`src/rtl/mips32i_lsu.sv`:
```
// mips32i_lsu: load/store unit between the execute stage and the data-memory port.
// Takes one operation at a time, rejects illegal or misaligned accesses, drives a
// byte/half/word request, waits for mem_ack (with an optional timeout) and returns
// the extended load data or an error code as a one-cycle strobe.
//
// Handshake: an op is accepted on a rising edge where op_valid && op_ready; op_ready
// is high only in IDLE. The memory request (mem_rd_en/mem_wt_en with address, size
// and data) is held stable until the edge where mem_ack is sampled high. The result
// is presented with resp_valid for exactly one cycle; there is no back-pressure on it.
module mips32i_lsu #(
    parameter int unsigned TIMEOUT = 16
) (
    input  logic        clk,
    input  logic        rst,
    input  logic        op_valid,
    output logic        op_ready,
    input  logic        op_store,
    input  logic [1:0]  op_size,
    input  logic        op_unsigned,
    input  logic [31:0] op_addr,
    input  logic [31:0] op_wdata,
    output logic        mem_rd_en,
    output logic        mem_wt_en,
    output logic [1:0]  mem_size_sel,
    output logic [31:0] address_out,
    output logic [31:0] data_out,
    input  logic [31:0] data_in,
    input  logic        mem_ack,
    output logic        resp_valid,
    output logic [31:0] resp_data,
    output logic [1:0]  resp_err,
    output logic [1:0]  state_dbg
);

    typedef enum logic [1:0] {
        S_IDLE = 2'd0,
        S_REQ  = 2'd1,
        S_RESP = 2'd2
    } state_t;

    localparam logic [1:0] ERR_OK      = 2'b00;
    localparam logic [1:0] ERR_ALIGN   = 2'b01;
    localparam logic [1:0] ERR_TIMEOUT = 2'b10;

    state_t      state_q;
    logic [31:0] wait_q;
    logic        store_q;
    logic [1:0]  size_q;
    logic        unsigned_q;

    logic        op_ready_q;
    logic        rd_en_q;
    logic        wt_en_q;
    logic [1:0]  size_sel_q;
    logic [31:0] addr_q;
    logic [31:0] dout_q;
    logic        resp_valid_q;
    logic [31:0] resp_data_q;
    logic [1:0]  resp_err_q;

    logic        illegal_d;
    logic [31:0] wdata_d;
    logic [31:0] load_d;
    logic [31:0] wait_d;
    logic        timeout_d;

    // Decode of the incoming op, extension of the returned data and timeout detection.
    always_comb begin
        illegal_d = 1'b0;
        wdata_d   = op_wdata;
        load_d    = data_in;
        wait_d    = wait_q + 32'd1;
        timeout_d = 1'b0;

        case (op_size)
            2'b00:   wdata_d = {24'b0, op_wdata[7:0]};
            2'b01:   begin
                wdata_d   = {16'b0, op_wdata[15:0]};
                illegal_d = op_addr[0];
            end
            2'b11:   illegal_d = (op_addr[1:0] != 2'b00);
            default: illegal_d = 1'b1;
        endcase

        case (size_q)
            2'b00:   load_d = unsigned_q ? {24'b0, data_in[7:0]}
                                         : {{24{data_in[7]}}, data_in[7:0]};
            2'b01:   load_d = unsigned_q ? {16'b0, data_in[15:0]}
                                         : {{16{data_in[15]}}, data_in[15:0]};
            default: load_d = data_in;
        endcase

        // The ack check is done first in the FSM, so ack on the timeout edge wins.
        timeout_d = (TIMEOUT != 0) && (wait_d == TIMEOUT);
    end

    // Control FSM; every output is a register updated here.
    always_ff @(posedge clk or posedge rst) begin
        if (rst) begin
            state_q      <= S_IDLE;
            wait_q       <= 32'd0;
            store_q      <= 1'b0;
            size_q       <= 2'b00;
            unsigned_q   <= 1'b0;
            op_ready_q   <= 1'b1;
            rd_en_q      <= 1'b0;
            wt_en_q      <= 1'b0;
            size_sel_q   <= 2'b00;
            addr_q       <= 32'd0;
            dout_q       <= 32'd0;
            resp_valid_q <= 1'b0;
            resp_data_q  <= 32'd0;
            resp_err_q   <= ERR_OK;
        end else begin
            case (state_q)
                S_IDLE: begin
                    if (op_valid) begin
                        store_q    <= op_store;
                        size_q     <= op_size;
                        unsigned_q <= op_unsigned;
                        size_sel_q <= op_size;
                        addr_q     <= op_addr;
                        dout_q     <= op_store ? wdata_d : 32'd0;
                        wait_q     <= 32'd0;
                        op_ready_q <= 1'b0;
                        if (illegal_d) begin
                            // Rejected without touching memory.
                            state_q      <= S_RESP;
                            resp_valid_q <= 1'b1;
                            resp_data_q  <= 32'd0;
                            resp_err_q   <= ERR_ALIGN;
                        end else begin
                            state_q <= S_REQ;
                            rd_en_q <= ~op_store;
                            wt_en_q <= op_store;
                        end
                    end
                end
                S_REQ: begin
                    if (mem_ack) begin
                        state_q      <= S_RESP;
                        rd_en_q      <= 1'b0;
                        wt_en_q      <= 1'b0;
                        resp_valid_q <= 1'b1;
                        resp_data_q  <= store_q ? 32'd0 : load_d;
                        resp_err_q   <= ERR_OK;
                    end else if (timeout_d) begin
                        state_q      <= S_RESP;
                        rd_en_q      <= 1'b0;
                        wt_en_q      <= 1'b0;
                        resp_valid_q <= 1'b1;
                        resp_data_q  <= 32'd0;
                        resp_err_q   <= ERR_TIMEOUT;
                    end else begin
                        wait_q <= wait_d;
                    end
                end
                S_RESP: begin
                    state_q      <= S_IDLE;
                    op_ready_q   <= 1'b1;
                    resp_valid_q <= 1'b0;
                    resp_data_q  <= 32'd0;
                    resp_err_q   <= ERR_OK;
                end
                default: begin
                    state_q      <= S_IDLE;
                    op_ready_q   <= 1'b1;
                    rd_en_q      <= 1'b0;
                    wt_en_q      <= 1'b0;
                    resp_valid_q <= 1'b0;
                end
            endcase
        end
    end

    assign op_ready     = op_ready_q;
    assign mem_rd_en    = rd_en_q;
    assign mem_wt_en    = wt_en_q;
    assign mem_size_sel = size_sel_q;
    assign address_out  = addr_q;
    assign data_out     = dout_q;
    assign resp_valid   = resp_valid_q;
    assign resp_data    = resp_data_q;
    assign resp_err     = resp_err_q;
    assign state_dbg    = state_q;

endmodule

```
`config.mk`:
```
export PLATFORM = asap7
export DESIGN_NAME = mips32i_lsu
export DESIGN_NICKNAME = d
export VERILOG_FILES = /design/src/rtl/mips32i_lsu.sv
export SDC_FILE = /design/constraint.sdc
export NUM_CORES = 1
export LEC_CHECK = 0
export BUFFER_PORTS_ARGS = -buffer_cell BUFx2_ASAP7_75t_R
export CAP_MARGIN = 0
export CORE_ASPECT_RATIO = 1.1
export CORE_MARGIN = 2
export CORE_UTILIZATION = 37
export CORNER = TC
export DETAILED_ROUTE_END_ITERATION = 8
export PLACE_DENSITY = 0.66
export RECOVER_POWER = 25
export SLEW_MARGIN = 40
export SYNTH_ARGS = -nofsm -noshare
export SYNTH_HDL_FRONTEND = slang
export SYNTH_SLANG_ARGS = --single-unit
```
`constraint.sdc`:
```
# times in ps, capacitances in fF
create_clock -name clk -period 610 [get_ports clk]
set_input_delay 61 -clock clk [delete_from_list [all_inputs] [get_ports clk]]
set_output_delay 61 -clock clk [all_outputs]
set_load 3 [all_outputs]
```
==> metrics, run 1 <==
status=finished clean; Synth Flop Type=DFFASRHQNx1; leakage=102 nW; vias per cell=6.44; Hold Vio Cnt, Final=0; Tightest Pin Transition=273 ps; CP bufs+invs=1; most common cell after layout, fill and taps aside=BUFx2; Slowest-stage cell, CP=DFFASRHQNx1; row count=64; Async SR Flop Fraction=1.00; total gr overflow=0; RSZ-0062 raised after global routing=no; Worst VDD drop=0.00401 V; Slew headroom=0.147; die width=20.1 um; Register-to-Register Path Depth=9; clock slew seen by the registers of the worst setup and hold paths=16 ps; Initial Utilization=0.380; grt M2 use=0.154; Setup crit end kind=flip-flop; synthesized area per cell=0.144 sq um; Top Usage Layer GRT=M2; Clk Tree Root Cell=BUFx4; clk_skew=5.29 ps; worst path cell trace=OR4x1 > OR3x1 > OR4x2 > XNOR2x1 > OR5x1 > OR5x1 > AO21x1 > BUFx3 > AO22x2; ranking of synthesized cells by area=DFFASRHQNx1, INVx1, OA21x2, AO22x2, OR2x2; Placed Area=129 sq um; total core area=276 sq um; Fmax=1.83 GHz; top cell type's share of synthesized area=0.505; Yosys cell types=38; Synth Instances=727; Yosys top cell by area=DFFASRHQNx1; Hold WC Path Type=in2reg; post-placement cell count=1175; Worst R2R End=resp_data[5]; Final Cell Area=139 sq um; Hold Path Cell Cnt=2; CTS max path bufs=2; H-tree levels=4; CTS tree=done; critical path class=reg2reg; post-synthesis sequential area ratio=0.505; routed wire length=2750 um; startpoint class of the critical path=flip-flop; Layout fillers=1429; required time of the critical path=685 ps; fin crit share=0.896; final setup TNS=0 ps; Clock power frac=0.236; Psw=0.446 mW; CP peak stage delay=79 ps; 1st-iter DRT viols=271; Area Growth Syn to Fin=32.3%; clk sinks=140; r2r startpoint=wait_q[7]; Via Count=8208; synth warn=1; pwr/cell area=8450 nW/um^2; r2r setup slk=63 ps; Worst Setup Slack, final=63.4 ps; min-delay src=op_size[1]; Final HPWL DP=2060 um; number of max-cap violations=0; remaining routing DRC violations=0; Worst EP arrival=621 ps; post-cts gate resize count=0; Final Max Slew Viols=0; height of the chip=21.7 um; pin count of the biggest net entering global routing=69; Num CTS Buffers=17; flops & latches, synth=140; M4 usage=0.0282; diode count=0; first-pass GRT wire length=4170 um; Worst-Skew Late Latency=84 ps; I/O Buffers=209; Syn Std Cell Area=105 sq um; M3 usage=0.146; Final #Nets=1238; die area=435 sq um; Pint=0.727 mW; fraction of layout cells with a size suffix above 1=0.418; Endpoint, Worst Hold=mem_size_sel[1]; CP most frequent cell=OR5x1; min Tclk post-route=547 ps; antenna viol nets, final=0; # IOs=210; vias in the first global route=7465; most frequent cells in the layout=BUFx2, INVx1, DFFASRHQNx1, TIEHIx1, OA21x2; final setup vio count=0; RD Place Congestion=0.576; delay-heaviest family, CP=simple AND/OR/NAND/NOR gates; combinational power share=0.455; drt first pass iters=4; Non-Filler Instances=1275; DR WL/cell=2.15 um; Seq pwr share=0.309; DP Worst Slack=78.9 ps; postcts setup bufs=0; sw frac=0.380; Tot GR Track Use=0.0747; Max FO, Critical Path=33
## through the flow
step                hold slack (ps)  power (mW)  utilization
global route                   1.45        1.22        0.503
CTS                            1.39        1.18        0.503
floorplan                      56.5       0.756            -
detailed placement             59.1       0.891        0.466
finish                         6.95        1.17        0.503
global placement               58.7       0.885        0.462
## timing repair
action / CTS / global route
endpoints found under the setup margin: 0 / 0
hold buffers: 66 / 0
endpoints found under the hold margin: 88 / 0
## synthesized netlist by cell type, drive strengths merged (4+ instances only)
cell type and instances:
AOI21 11, NAND2 12, AND2 10, OR3 24, OA21 47, BUF 40
AO32 9, NOR2 17, AND3 32, DFFASRHQN 140, OR2 43, XNOR2 12
OR5 7, AND4 5, OAI22 4, OAI21 30, AO22 45, INV 162
OR4 18, AO221 14, AO21 34
## worst max path at each step
| stage | endpoint | from | slack [ps] | depth (start not counted) |
|---|---|---|---|---|
| final | resp_data[5] | wait_q[7] | 63 | 9 |
| after global routing | resp_data[5] | wait_q[9] | 54 | 9 |
| after CTS | resp_data[5] | wait_q[0] | 74 | 9 |
| after detailed placement | wait_q[27] | wait_q[9] | 79 | 9 |
| after global placement | resp_err[0] | wait_q[7] | 80 | 9 |
| after floorplan | op_ready | rst | 16 | 1 |
## worst reg2reg max path: cells and delay by family (launching register included)
kind | cells | stage delay, ps
xor gates and xnor gates | 1 | 26
AOI/OAI and AO/OA | 2 | 91
buffers and inverters | 1 | 39
DFF | 1 | 79
and+or+nand+nor | 5 | 302
## sequential cells by signal (all words and copies together) (netlist names)
register / flops
address_out: 32
data_out: 32
resp_data: 32
wait_q: 32
mem_size_sel: 2
resp_err: 2
state_dbg: 2
mem_rd_en: 1
mem_wt_en: 1
op_ready: 1
resp_valid: 1
store_q: 1
unsigned_q: 1
## power groups by stage
stage          clock network (mW)  logic [mW]  registers (mW)
2_1_floorplan                   0       0.396           0.360
3_3_place_gp                    0       0.519           0.366
3_5_place_dp                    0       0.524           0.367
4_1_cts                     0.281       0.533           0.362
5_1_grt                     0.289       0.564           0.366
6_report                    0.277       0.534           0.362
## layout make-up
type                       instances  area (sq um)  area share
tie                              140          6.12      0.0441
clock buffer                      25          4.86      0.0350
timing repair buffer             289          21.9       0.157
clock inverter                     7         0.583     0.00420
multi-input combinational        384          41.6       0.299
inverter                         162          7.09      0.0510
sequential                       140          53.1       0.382
tap                              128          3.73      0.0269
## routing by layer
metal | vias to the layer above | wire (um)
M1 | 3093 | -
M2 | 4407 | 976
M3 | 542 | 1310
M4 | 164 | 262
M5 | 2 | 195
M6 | 0 | 0
M7 | - | 0
## cells by family (layout without fill, tap and decap cells)
| logic type | Yosys count | after routing | share of synthesized area |
|---|---|---|---|
| AOI/OAI and AO/OA | 200 | 200 | 0.226 |
| other | 1 | 140 | 0.000417 |
| buffers and inverters | 202 | 483 | 0.0982 |
| DFF | 140 | 140 | 0.505 |
| xor gates and xnor gates | 12 | 12 | 0.0185 |
| and+or+nand+nor | 172 | 172 | 0.152 |
(Power assumes the default switching activity.)
==> inputs of run 2 (changes only) <==
--- a/config.mk
+++ b/config.mk
@@ -12,7 +12,7 @@
 export CORE_UTILIZATION = 37
 export CORNER = TC
 export DETAILED_ROUTE_END_ITERATION = 8
-export PLACE_DENSITY = 0.66
+export PLACE_DENSITY = 0.64
 export RECOVER_POWER = 25
 export SLEW_MARGIN = 40
 export SYNTH_ARGS = -nofsm -noshare
==> constraint.sdc (replaced) <==
# times in ps, capacitances in fF
create_clock -name clk -period 647 [get_ports clk]
set_input_delay 64.7 -clock clk [delete_from_list [all_inputs] [get_ports clk]]
set_output_delay 64.7 -clock clk [all_outputs]
set_load 3 [all_outputs]
==> metrics, run 2 (same netlist as run 1, synthesis figures left out) <==
row count=64; clk_skew=5.50 ps; Worst VDD drop=0.00368 V; Num CTS Buffers=17; remaining routing DRC violations=0; Layout fillers=1412; CP most frequent cell=OR5x1; number of max-cap violations=0; Via Count=8257; Max FO, Critical Path=27; RSZ-0062 raised after global routing=no; 1st-iter DRT viols=220; routed wire length=2750 um; Worst-Skew Late Latency=85 ps; Clk Tree Root Cell=BUFx4; worst path cell trace=OR4x1 > OR3x1 > OR4x2 > XNOR2x1 > OR5x1 > OR5x1 > OAI21x1 > AO32x2; die width=20.1 um; clk sinks=140; delay-heaviest family, CP=simple AND/OR/NAND/NOR gates; Hold Vio Cnt, Final=0; pin count of the biggest net entering global routing=95; Slew headroom=0.338; CTS tree=done; startpoint class of the critical path=flip-flop; leakage=101 nW; Final Max Slew Viols=0; final core occ=0.499; height of the chip=21.7 um; vias per cell=6.53; clock slew seen by the registers of the worst setup and hold paths=15 ps; DP Worst Slack=82.3 ps; Worst Setup Slack, final=77.0 ps; Worst EP arrival=633 ps; Final HPWL DP=2030 um; fin crit share=0.881; Final #Nets=1228; # IOs=210; min Tclk post-route=570 ps; antenna viol nets, final=0; CTS max path bufs=2; Initial Utilization=0.380; drt first pass iters=4; fraction of layout cells with a size suffix above 1=0.413; CP bufs+invs=0; Hold WC Path Type=in2reg; RD Place Congestion=0.565; most common cell after layout, fill and taps aside=BUFx2; status=finished clean; critical path class=reg2reg; final setup vio count=0; most frequent cells in the layout=BUFx2, INVx1, DFFASRHQNx1, TIEHIx1, OA21x2; Fmax=1.75 GHz; vias in the first global route=7380; I/O Buffers=209; diode count=0; Slowest-stage cell, CP=OAI21x1; required time of the critical path=710 ps; final setup TNS=0 ps; die area=435 sq um; total core area=276 sq um; first-pass GRT wire length=4150 um; total gr overflow=0; CP peak stage delay=84 ps; Area Growth Syn to Fin=31.2%; postcts setup bufs=0; Setup crit end kind=flip-flop; pwr/cell area=7970 nW/um^2; Tightest Pin Transition=212 ps; Tot GR Track Use=0.0738; H-tree levels=4; DR WL/cell=2.17 um
[run 2: changes by cell type in the layout (fill, tap and decap cells not counted)]
cell / previous run / this run
BUFx2: 278 / 269
BUFx4f: 0 / 3
INVx4: 5 / 2
BUFx16f: 2 / 0
BUFx8: 5 / 3
INVx3: 2 / 4
BUFx10: 19 / 20
BUFx3: 6 / 5
INVx6: 0 / 1
[run 2: path summary, 6_finish.rpt]
path / endpoint / start / slack (ps) / cells past startpoint
worst max register to register: wait_q[27] / wait_q[7] / 77 / 8
worst min register to register: resp_valid / resp_valid / 61 / 1
worst max-delay path: wait_q[27] / wait_q[7] / 77 / 8
min in group asynchronous: address_out[15] / rst / 32 / 3
worst min-delay path: address_out[1] / op_addr[1] / 6 / 2
max in group asynchronous: op_ready / rst / 427 / 4
[run 2: layout make-up]
class	count	area, sq um	share of cell area
clock buffer	25	4.78	0.0347
clock inverter	7	0.583	0.00423
inverter	162	7.09	0.0515
multi-input combinational	384	41.6	0.302
sequential	140	53.1	0.385
tap	128	3.73	0.0271
tie	140	6.12	0.0445
timing repair buffer	279	20.8	0.151
[run 2: report_power, final]
part           switching, mW  leakage [nW]  internal, mW
registers             0.0307          22.1         0.312
logic                  0.286          70.8         0.210
clock network          0.103          7.71         0.155
[run 2: layer usage]
metal	up-vias	wire length, um	global-route usage
M1	3074	-	-
M5	0	209	0.0412
M3	526	1300	0.139
M2	4488	974	0.156
M7	-	0	0
M4	169	263	0.0277
M6	0	0	0
[run 2: per-stage QoR]
step | power [mW] | cell area [sq um] | std cells | hold WS (ps)
after floorplan | 0.713 | 111 | 866 | 56.5
after CTS | 1.10 | 135 | 1227 | 0.0228
after global placement | 0.835 | 127 | 1169 | 59.1
after detailed placement | 0.840 | 128 | 1173 | 60.3
final | 1.10 | 138 | 1265 | 5.82
after global routing | 1.14 | 138 | 1265 | 0.826
[run 2: timing repair]
item | CTS | global route
hold endpoints to repair | 22 | 49
hold buffers | 22 | 34
resized for setup | 0 | 0
==> inputs of run 3 (changes only) <==
--- a/config.mk
+++ b/config.mk
@@ -12,6 +12,7 @@
 export CORE_UTILIZATION = 37
 export CORNER = TC
 export DETAILED_ROUTE_END_ITERATION = 8
+export GPL_TIMING_DRIVEN = 0
 export PLACE_DENSITY = 0.64
 export RECOVER_POWER = 25
 export SLEW_MARGIN = 40
==> metrics, run 3 (same netlist as run 1, synthesis figures left out) <==
Non-Filler Instances=1297; Psw=0.439 mW; clk sinks=140; number of max-cap violations=0; CP peak stage delay=80 ps; RD Place Congestion=0.569; Tot GR Track Use=0.0769; postcts setup bufs=0; Hold Vio Cnt, Final=0; clk_skew=5.93 ps; final setup vio count=0; worst path cell trace=OR4x1 > OR3x1 > BUFx3 > OR3x1 > OA31x2 > OR5x1 > OR5x1 > BUFx3 > OAI21x1 > BUFx6f > AO221x2; Pint=0.672 mW; total gr overflow=0; Worst VDD drop=0.00339 V; H-tree levels=4; status=finished clean; min Tclk post-route=527 ps; fraction of layout cells with a size suffix above 1=0.429; Clock power frac=0.228; Final Max Slew Viols=0; drt first pass iters=4; Seq pwr share=0.302; Slowest-stage cell, CP=DFFASRHQNx1; fin crit share=0.815; Hold WC Path Type=in2reg; required time of the critical path=711 ps; critical path class=reg2reg; 1st-iter DRT viols=260; die width=20.1 um; post-placement cell count=1207; Total Power=1.11 mW; diode count=0; Final #Nets=1260; vias in the first global route=7497; I/O Buffers=209; row count=64; Final HPWL DP=2190 um; Slew headroom=0.464; most common cell after layout, fill and taps aside=BUFx2; DR WL/cell=2.17 um; Fmax=1.90 GHz; CTS max path bufs=2; Tightest Pin Transition=171 ps; height of the chip=21.7 um; # IOs=210; Via Count=8344; pwr/cell area=7890 nW/um^2; pin count of the biggest net entering global routing=36; Setup crit end kind=flip-flop; clock slew seen by the registers of the worst setup and hold paths=16 ps; remaining routing DRC violations=0; combinational power share=0.470; first-pass GRT wire length=4250 um; leakage=103 nW; routed wire length=2820 um; Area Growth Syn to Fin=34.1%; Clk Tree Root Cell=BUFx4; antenna viol nets, final=0; most frequent cells in the layout=BUFx2, INVx1, DFFASRHQNx1, TIEHIx1, OA21x2; Worst EP arrival=592 ps; Num CTS Buffers=17; sw frac=0.395; CTS tree=done; total core area=276 sq um; vias per cell=6.43; RSZ-0062 raised after global routing=no; Hold WS=8.05 ps; Max FO, Critical Path=10; Initial Utilization=0.380; Worst-Skew Late Latency=86 ps; die area=435 sq um; startpoint class of the critical path=flip-flop
[run 3: metrics by stage]
stage	worst slack [ps]	util	TNS, ps	cell area (sq um)
6_report	120	0.510	0	141
5_1_grt	107	0.510	0	141
4_1_cts	125	0.512	0	141
3_5_place_dp	130	0.476	0	131
3_3_place_gp	-125	0.471	-125	130
2_1_floorplan	49.7	-	0	111
[run 3: cell type report]
type	count	area, sq um
Multi-Input combinational cell	384	41.6
Buffer	40	3.22
Sequential cell	140	53.1
Inverter	162	7.09
Fill cell	1473	135
Clock buffer	20	3.95
Tap cell	128	3.73
Tie cell	140	6.12
Clock inverter	12	2.06
Timing Repair Buffer	271	20.0
[run 3: power by group through the flow]
stage,Sequential [mW],Clock (mW),Combinational [mW]
3_3_place_gp,0.342,0,0.518
2_1_floorplan,0.339,0,0.374
4_1_cts,0.336,0.257,0.530
5_1_grt,0.339,0.265,0.551
3_5_place_dp,0.341,0,0.522
6_report,0.336,0.253,0.522
[run 3: metal layers]
metal  up-vias  GRT usage  wire length (um)
M1        3138          -                 -
M2        4536      0.165              1020
M3         497      0.146              1310
M4         173     0.0283               266
M5           0     0.0400               218
M6           0          0                 0
M7           -          0                 0
[run 3: critical path, delay by kind of cell (launching register included)]
family	cells	cell delay, ps
flops	1	80
buf+inv	3	94
simple gates	5	222
compound gates	3	105
[run 3: timing repair]
| action | CTS | global route |
|---|---|---|
| endpoints found under the setup margin | 0 | 0 |
| hold endpoints to repair | 70 | 4 |
| resized for setup | 0 | 0 |
| hold buffers | 54 | 4 |
[run 3: worst paths after layout]
| kind | depth (start not counted) | endpoint | slack [ps] | startpoint |
|---|---|---|---|---|
| max | 11 | wait_q[16] | 120 | wait_q[9] |
| min | 2 | address_out[0] | 8 | op_addr[0] |
| max reg2reg | 11 | wait_q[16] | 120 | wait_q[9] |
| min reg2reg | 1 | resp_valid | 60 | resp_valid |
| max in group asynchronous | 7 | op_ready | 275 | rst |
| min in group asynchronous | 4 | address_out[16] | 50 | rst |
